===== src/rtl/p2s_pkg.sv =====
// ============================================================================
// Module      : p2s_pkg
// Description : Shared constants and state encoding for par_to_serial_tx.
// Revision    : 1.0 - initial release
// ============================================================================
`default_nettype none

package p2s_pkg;

    localparam logic [7:0] IDLE_SYM  = 8'hBC;
    localparam int         BIT_CNT_W = 3;

    typedef enum logic [0:0] {
        ST_PREAMBLE = 1'b0,
        ST_ACTIVE   = 1'b1
    } state_t;

endpackage

`default_nettype wire


===== src/rtl/par_to_serial_tx_if.sv =====
// ============================================================================
// Module      : par_to_serial_tx_if
// Description : Byte valid/ready handshake between a producer and the
//               serial transmitter.
// Revision    : 1.0 - initial release
// ============================================================================
`default_nettype none

interface par_to_serial_tx_if;
    logic [7:0] data_in;
    logic       valid_in;
    logic       ready_out;

    modport master (output data_in, output valid_in, input ready_out);
    modport slave  (input data_in, input valid_in, output ready_out);
endinterface

`default_nettype wire


===== src/rtl/p2s_shifter.sv =====
// ============================================================================
// Module      : p2s_shifter
// Description : 8-bit MSB-first shifter with bit counter and symbol boundary.
// Revision    : 1.0 - initial release
// ============================================================================
`default_nettype none

module p2s_shifter
    import p2s_pkg::*;
(
    input  wire logic       clk_32f,
    input  wire logic       reset,
    input  wire logic       load_i,
    input  wire logic [7:0] sym_i,
    output logic            boundary_o,
    output logic            data_o,
    output logic            byte_start_o
);

    logic [BIT_CNT_W-1:0] bit_cnt_q, bit_cnt_d;
    logic [6:0]           shift_q, shift_d;
    logic                 data_q, data_d;
    logic                 bs_q, bs_d;

    // Counter resets to the last bit position so edge 1 is a symbol boundary.
    assign boundary_o = (bit_cnt_q == BIT_CNT_W'(7));

    always_comb begin
        bit_cnt_d = bit_cnt_q + BIT_CNT_W'(1);
        shift_d   = {shift_q[5:0], 1'b0};
        data_d    = shift_q[6];
        bs_d      = 1'b0;
        if (load_i) begin
            bit_cnt_d = '0;
            shift_d   = sym_i[6:0];
            data_d    = sym_i[7];
            bs_d      = 1'b1;
        end
    end

    always_ff @(posedge clk_32f or posedge reset) begin
        if (reset) begin
            bit_cnt_q <= BIT_CNT_W'(7);
            shift_q   <= '0;
            data_q    <= 1'b0;
            bs_q      <= 1'b0;
        end else begin
            bit_cnt_q <= bit_cnt_d;
            shift_q   <= shift_d;
            data_q    <= data_d;
            bs_q      <= bs_d;
        end
    end

    assign data_o       = data_q;
    assign byte_start_o = bs_q;

endmodule

`default_nettype wire


===== src/rtl/par_to_serial_tx.sv =====
// ============================================================================
// Module      : par_to_serial_tx
// Description : Byte-to-bitstream transmitter with one-entry holding register
//               and 0xBC idle fill. Define P2S_PREAMBLE_EN for a post-reset
//               preamble of PREAMBLE_LEN idle symbols.
// Revision    : 1.0 - initial release
// ============================================================================
`default_nettype none

module par_to_serial_tx
    import p2s_pkg::*;
#(
    parameter int PREAMBLE_LEN = 4
)(
    input  wire logic         clk_32f,
    input  wire logic         reset,
    par_to_serial_tx_if.slave bus,
    output logic              data_out,
    output logic              byte_start,
    output logic              idle_out
);

    generate
        if (PREAMBLE_LEN < 1 || PREAMBLE_LEN > 15) begin : g_bad_preamble_len
            $error("PREAMBLE_LEN must be in 1..15");
        end
    endgenerate

    logic       w_boundary;
    logic       w_take_hold;
    logic       w_accept;
    logic [7:0] w_sym;
    logic       w_sym_idle;
    state_t     state_q;
    logic [7:0] hold_q, hold_d;
    logic       hold_full_q, hold_full_d;
    logic       idle_q, idle_d;

`ifdef P2S_PREAMBLE_EN
    state_t     state_d;
    logic [3:0] pre_cnt_q, pre_cnt_d;

    always_ff @(posedge clk_32f or posedge reset) begin
        if (reset) begin
            state_q   <= ST_PREAMBLE;
            pre_cnt_q <= 4'd0;
        end else begin
            state_q   <= state_d;
            pre_cnt_q <= pre_cnt_d;
        end
    end

    always_comb begin
        state_d   = state_q;
        pre_cnt_d = pre_cnt_q;
        if (w_boundary && state_q == ST_PREAMBLE) begin
            pre_cnt_d = pre_cnt_q + 4'd1;
            if (pre_cnt_d == 4'(PREAMBLE_LEN))
                state_d = ST_ACTIVE;
        end
    end
`else
    assign state_q = ST_ACTIVE;
`endif

    // Symbol selection; the hold byte is only consumed once the link is active.
    always_comb begin
        w_take_hold = w_boundary && (state_q == ST_ACTIVE) && hold_full_q;
        w_sym       = w_take_hold ? hold_q : IDLE_SYM;
        w_sym_idle  = ~w_take_hold;
    end

    // Accept and consume are mutually exclusive because ready_out mirrors ~hold_full.
    assign w_accept = bus.valid_in && ~hold_full_q;

    always_comb begin
        hold_d      = hold_q;
        hold_full_d = hold_full_q;
        idle_d      = idle_q;
        if (w_take_hold)
            hold_full_d = 1'b0;
        if (w_accept) begin
            hold_d      = bus.data_in;
            hold_full_d = 1'b1;
        end
        if (w_boundary)
            idle_d = w_sym_idle;
    end

    always_ff @(posedge clk_32f or posedge reset) begin
        if (reset) begin
            hold_q      <= 8'h00;
            hold_full_q <= 1'b0;
            idle_q      <= 1'b1;
        end else begin
            hold_q      <= hold_d;
            hold_full_q <= hold_full_d;
            idle_q      <= idle_d;
        end
    end

    p2s_shifter u_shifter (
        .clk_32f      (clk_32f),
        .reset        (reset),
        .load_i       (w_boundary),
        .sym_i        (w_sym),
        .boundary_o   (w_boundary),
        .data_o       (data_out),
        .byte_start_o (byte_start)
    );

    assign bus.ready_out = ~hold_full_q;
    assign idle_out      = idle_q;

endmodule

`default_nettype wire


===== src/flat_wrapper.sv =====
// flat-port wrapper written by rule: the top's interface ports become plain ports
module par_to_serial_tx_flat import p2s_pkg::*;
#(
    parameter int PREAMBLE_LEN = 4
)
  (clk_32f, reset, data_out, byte_start, idle_out, bus_data_in, bus_valid_in, bus_ready_out);
  par_to_serial_tx_if bus_i ();
  input  wire logic clk_32f;
  input  wire logic reset;
  output logic data_out;
  output logic byte_start;
  output logic idle_out;
  input wire logic [$bits(bus_i.data_in)-1:0] bus_data_in;
  input wire logic [$bits(bus_i.valid_in)-1:0] bus_valid_in;
  output wire logic [$bits(bus_i.ready_out)-1:0] bus_ready_out;
  assign bus_i.data_in = bus_data_in;
  assign bus_i.valid_in = bus_valid_in;
  assign bus_ready_out = bus_i.ready_out;
  par_to_serial_tx #(.PREAMBLE_LEN(PREAMBLE_LEN)) u_core (.clk_32f(clk_32f), .reset(reset), .bus(bus_i), .data_out(data_out), .byte_start(byte_start), .idle_out(idle_out));
endmodule

===== config.mk =====
export PLATFORM = asap7
export DESIGN_NAME = par_to_serial_tx_flat
export DESIGN_NICKNAME = d
export VERILOG_FILES = /design/src/rtl/p2s_pkg.sv /design/src/rtl/par_to_serial_tx_if.sv /design/src/rtl/p2s_shifter.sv /design/src/rtl/par_to_serial_tx.sv /design/src/flat_wrapper.sv
export SDC_FILE = /design/constraint.sdc
export NUM_CORES = 1
export LEC_CHECK = 0
export BUFFER_PORTS_ARGS = -buffer_cell BUFx3_ASAP7_75t_R
export CAP_MARGIN = 20
export CORE_ASPECT_RATIO = 1.1
export CORE_MARGIN = 1.2
export CORE_UTILIZATION = 55
export CORNER = TC
export DETAILED_ROUTE_END_ITERATION = 8
export PLACE_DENSITY = 0.87
export SLEW_MARGIN = 20
export SYNTH_ARGS = -nofsm -noshare
export SYNTH_HDL_FRONTEND = slang
export SYNTH_SLANG_ARGS = --single-unit

===== constraint.sdc =====
# times in ps, capacitances in fF
create_clock -name clk_32f -period 420 [get_ports clk_32f]
set_input_delay 105 -clock clk_32f [delete_from_list [all_inputs] [get_ports clk_32f]]
set_output_delay 105 -clock clk_32f [all_outputs]
set_load 10 [all_outputs]

==> results of run 1 <==
-- flip-flops by register name, summed over array words and instances (netlist names) --
signal	cells
u_core.u_shifter.byte_start_o	1
u_core.idle_out	1
u_core.u_shifter.shift_q	7
u_core.u_shifter.data_o	1
u_core.u_shifter.bit_cnt_q	3
u_core.hold_full_q	1
u_core.hold_q	8
-- area by class of cell --
type                       count  area [um^2]  share of cell area [%]
clock inverter                 1       0.0729                   0.453
inverter                       7        0.365                    2.27
tap                           36         1.05                    6.53
timing repair buffer          14         1.22                    7.62
clock buffer                   3        0.219                    1.36
multi-input combinational     39         3.85                    23.9
sequential                    22         8.34                    51.9
tie                           22        0.962                    5.98
-- layout by cell type (no fill, tap or decap) --
cell / count
AOI21x1: 5
BUFx2: 3
DFFASRHQNx1: 22
AND3x1: 5
INVx5: 1
INVx1: 6
OA21x2: 11
NAND2x1: 10
NOR2x1: 1
BUFx3: 14
TIEHIx1: 22
OR3x1: 4
OAI21x1: 2
INVx3: 1
XOR2x2: 1
-- metrics by stage --
step                area (um^2)  cells
finish                     16.1    144
global route               16.1    144
CTS                        16.1    144
detailed placement         15.8    140
global placement           15.8    140
floorplan                  14.0     93
-- Yosys cell counts --
master,number
NAND2x1,10
BUFx2,1
DFFASRHQNx1,22
NOR2x1,1
AND3x1,5
OR3x1,4
INVx1,6
INVx5,1
BUFx12f,1
AOI21x1,5
TIEHIx1,1
BUFx6f,1
XOR2x2,1
OAI21x1,2
OA21x2,11
-- layer usage --
layer | GRT usage, % | share of wire (%) | up-vias
M5 | 2.20 | 4.0 | 0
M4 | 2.43 | 11 | 9
M2 | 9.82 | 37 | 406
M6 | 0 | 0 | 0
M7 | 0 | 0 | -
M1 | - | - | 281
M3 | 8.61 | 47 | 38
-- final timing paths --
check | cells after the start | end
max reg2reg | 4 | u_core.idle_out
max in group asynchronous | 2 | u_core.u_shifter.bit_cnt_q[0]
min reg2reg | 1 | u_core.u_shifter.shift_q[1]
max | 1 | bus_ready_out
min | 1 | u_core.u_shifter.shift_q[1]
min in group asynchronous | 2 | u_core.u_shifter.byte_start_o
-- power by group through the flow --
stage               Clock (uW)  Sequential, uW  Combinational (uW)
detailed placement           0            61.7                16.2
CTS                       27.5            60.0                16.3
finish                    27.1            60.0                16.3
global placement             0            61.5                16.0
floorplan                    0            61.5                12.1
global route              29.4            60.3                17.2
-- kinds of logic (layout without fill, tap and decap cells) --
family,count (synthesis),in the layout,synth area share [%]
buffers and inverters,10,25,6.47
and+or+nand+nor,20,20,13.4
DFF,22,22,63.8
AOI/OAI and AO/OA,18,18,14.8
xor gates and xnor gates,1,1,1.23
other,1,22,0.334
==> impl_metrics.yaml, run 1 <==
timing:
  timing.final.ws_setup_ps: 139
  finalHoldViolCount: 0
  rsz0062_at_grt: "no"
  drv_slew: 0
  finalCritPeriodShare_pct: 67.0
  holdWs_ps: 46.9
  fmax_mhz: 3550
  tightestPinTransition_ps: 187
  tns_ps: 0
  finalCriticalPeriod_ps: 282
  slew_headroom_pct: 41.5
  setup_viol: 0
  skew_ps: 4.32
hold_path:
  hp-class: "flip-flop to flip-flop"
  hp-start: "u_core.u_shifter.shift_q[0]"
power:
  leakage_uw: 0.0101
  power.share.combinational_pct: 15.7
  p_int_uw: 72.0
  pwr-share-clk_pct: 26.3
  power_frac_seq_pct: 58.0
  irDropWorstVdd_mv: 2.35
  swShare_pct: 30.3
  power_uw: 103
  powerDensity_nw_per_um2: 6430
  netSwitchingPower_uw: 31.4
yosys:
  synth-seq-cells: 22
  synth_seq_area_share_pct: 63.8
  netlist_area_um2: 13.1
  ys_types: 15
  synthCells: 72
  yosysTopAreaCellShare_pct: 63.8
  syn_area_per_cell_um2: 0.182
  yosysTopAreaCell: "DFFASRHQNx1"
  synthTopCellsByArea: "DFFASRHQNx1, OA21x2, NAND2x1"
  synth_warnings: 1
placed_design:
  hpwl_um: 138
  io_buffer_count: 14
  dp_slack_ps: 174
  gp_congestion: 0.479
clocking:
  cts_tree: "built"
  cts_root_buf: "BUFx2"
  clkTransAtPathRegs_ps: 37
  ctsHoldBuffers: 0
  max-clock-path-buffers: 2
  clock_latency_ps: 48
  cts_buffers: 3
  postCtsResizedCells: 0
  post-cts-setup-buffers: 0
  htree_levels: 1
  cts.sinks: 22
detailed_routing:
  first_pass_iters: 4
  drt_iter0_drc: 8
  wire_per_inst_um: 1.23
  vias: 734
  wl_um: 177
  m2_length_um: 66
  ant_nets: 0
  wl_m4_um: 19
  drc: 0
  via_per_inst: 5.10
  wl_m3_um: 83
worst_setup_path:
  cp_num_buf_inv: 1
  crit_chain: "BUFx3"
  worstPathArrival_ps: 177
  critPathSlowestCell: "DFFASRHQNx1"
  startpoint_type: "flip-flop"
  startpoint: "u_core.hold_full_q"
  crit_type: "flip-flop to primary output"
  r2r-start: "u_core.u_shifter.bit_cnt_q[0]"
  cp-end-kind: "primary output"
  crit_family: "flip-flops"
  rrSetupSlack_ps: 192
  path_max_fanout: 6
  cpPeakStageDelay_ps: 85
  required_ps: 315
cells_and_area:
  diodes: 0
  syn2layout_area_growth_pct: 23.0
  fillers: 119
  final_nets: 120
  drive_above_1_share_pct: 28.7
  finish.utilization_pct: 72.1
run:
  cap_violations: 0
global_routing:
  grt_pass1_vias: 714
  grt_max_degree: 23
  grt_pass1_wl_um: 316
  grt_usage_pct: 4.64
  overflow: 0
floorplanning:
  io_pins: 15
  dieArea_um2: 53.0
  die_w_um: 7.05
  die_h_um: 7.51
  core.rowCount: 18
  coreArea_um2: 22.3
  start_util_pct: 58.6
status:
  status: "finished clean"
(Power assumes the default switching activity.)
==> run 2, diff against run 1 <==
Settings changed: ABC_AREA set to 1, PLACE_DENSITY 0.87 to 0.86.
Clock period 420 ps to 260 ps, I/O delays scaled along.
==> impl_metrics.yaml, run 2 <==
clocking:
  ctsHoldBuffers: 0
  clock_latency_ps: 47
  cts_root_buf: "BUFx2"
  cts_buffers: 3
  cts_tree: "built"
  post-cts-setup-buffers: 0
  htree_levels: 1
  postCtsResizedCells: 0
  clkTransAtPathRegs_ps: 34
  cts.sinks: 22
  max-clock-path-buffers: 2
detailed_routing:
  wl_um: 216
  first_pass_iters: 2
  drc: 0
  wl_m3_um: 120
  drt_iter0_drc: 19
  m2_length_um: 63
  wire_per_inst_um: 1.32
  via_per_inst: 5.17
  ant_nets: 0
  wl_m4_um: 22
  vias: 848
timing:
  drv_slew: 0
  finalHoldViolCount: 0
  tightestPinTransition_ps: 127
  finalCritPeriodShare_pct: 92.7
  fmax_mhz: 4150
  finalCriticalPeriod_ps: 241
  tns_ps: 0
  slew_headroom_pct: 60.4
  setup_viol: 0
  rsz0062_at_grt: "no"
  skew_ps: 3.66
global_routing:
  overflow: 0
  grt_pass1_wl_um: 377
  grt_pass1_vias: 836
  grt_max_degree: 15
  grt_usage_pct: 5.39
cells_and_area:
  layout_common_cells: "DFFASRHQNx1, TIEHIx1, BUFx3"
  regMostFlops: "u_core.hold_q"
  largest_register_ffs: 8
  final_area_um2: 18.1
  final_nets: 139
  drive_above_1_share_pct: 26.2
  diodes: 0
  syn2layout_area_growth_pct: 25.6
  fillers: 126
  multi_input_area_um2: 5.09
  largest_registers: "u_core.hold_q (8), u_core.u_shifter.shift_q (7), u_core.u_shifter.bit_cnt_q (3)"
  regArea_um2: 8.34
  finish.utilization_pct: 73.2
worst_setup_path:
  cp-end-kind: "primary output"
  path_max_fanout: 6
  cpPeakStageDelay_ps: 85
  crit_type: "flip-flop to primary output"
  critPathSlowestCell: "DFFASRHQNx1"
  startpoint_type: "flip-flop"
  worstPathArrival_ps: 176
  crit_chain: "BUFx3"
  required_ps: 195
  cp_num_buf_inv: 1
  crit_family: "flip-flops"
floorplanning:
  die_w_um: 7.27
  core.rowCount: 19
  io_pins: 15
  dieArea_um2: 56.5
  start_util_pct: 58.3
  coreArea_um2: 24.7
  die_h_um: 7.76
power:
  pwr-share-clk_pct: 17.3
  p_int_uw: 153
  power.share.combinational_pct: 31.9
  powerDensity_nw_per_um2: 12800
  irDropWorstVdd_mv: 5.00
  leakage_uw: 0.0108
  power_frac_seq_pct: 50.9
  swShare_pct: 33.9
  netSwitchingPower_uw: 78.7
hold_path:
  hp-class: "input pin to flip-flop"
run:
  cap_violations: 0
yosys:
  yosysTopAreaCellShare_pct: 58.0
  yosys.cell_count.top_type: "DFFASRHQNx1"
  yosysTopAreaCell: "DFFASRHQNx1"
  netlist_area_um2: 14.4
  synth_seq_area_share_pct: 58.0
  synthTopCellsByArea: "DFFASRHQNx1, OAI21x1, AO21x1"
  synthTopCellsByCount: "DFFASRHQNx1, INVx1, AO21x1, OAI21x1"
  synth_warnings: 1
  synth_comb_area_leader: "compound AO/OA/AOI/OAI gates"
  synth_compound_gate_area_share_pct: 16.8
  syn_area_per_cell_um2: 0.169
  ys_types: 17
  synthArstFlopShare_pct: 100
  synth-seq-cells: 22
  yosys.area_share.adder_pct: 0
  synthCells: 85
  synth-xor-area-share_pct: 2.23
  yosys.area_share.simple_pct: 16.3
  synth_ff_type: "DFFASRHQNx1"
placed_design:
  io_buffer_count: 14
  gp_congestion: 0.452
  hpwl_um: 173
  dpl_cell_area_um2: 17.6
status:
  status: "finished clean"
## run 2: cell families (layout without fill, tap and decap cells)
group,count (synthesis),count (layout)
DFF,22,22
and+or+nand+nor,19,19
AOI/OAI and AO/OA,24,24
buffers and inverters,17,37
other,1,22
xor gates and xnor gates,2,2
## run 2: through the flow
step | setup WS, ps | power [uW] | hold WS (ps) | instances
after global placement | 62.2 | 190 | 56.5 | 158
after floorplan | 36.6 | 178 | 55.0 | 106
final | 19.0 | 232 | 31.3 | 164
after detailed placement | 53.9 | 192 | 56.9 | 158
after global routing | 15.7 | 240 | 29.3 | 164
after CTS | 2.67 | 230 | 30.7 | 161
## run 2: final timing paths
check | start | endpoint | slack, ps | cells past startpoint
max | u_core.hold_full_q | bus_ready_out | 19 | 1
min | bus_data_in[6] | u_core.hold_q[6] | 31 | 2
max reg2reg | u_core.hold_full_q | u_core.hold_q[2] | 46 | 4
min reg2reg | u_core.idle_out | u_core.idle_out | 54 | 1
max in group asynchronous | reset | u_core.hold_q[3] | 144 | 3
min in group asynchronous | reset | u_core.u_shifter.shift_q[1] | 39 | 2
## run 2: layout make-up
type / instances / area share [%]
flip-flops and latches: 22 / 46.2
multi-input cells: 45 / 28.2
repair buffers: 19 / 9.21
well taps: 38 / 6.14
tie cells: 22 / 5.33
inverters: 15 / 3.72
clock buffers: 3 / 1.21
## run 2: power groups by stage
stage	sequential, uW	combinational [uW]	clock (uW)
after detailed placement	122	70.5	0
after floorplan	122	56.6	0
after CTS	119	70.7	40.1
after global routing	119	77.8	42.6
after global placement	121	69.3	0
final	118	73.9	40.0
## run 2: routing by layer
layer  part of all wire, %  GRT usage, %  vias to the layer above
M1                       -             -                      327
M2                      29          9.99                      469
M3                      56          11.6                       42
M4                      10          2.20                       10
M5                     4.6          2.60                        0
M6                       0             0                        0
M7                       0             0                        -
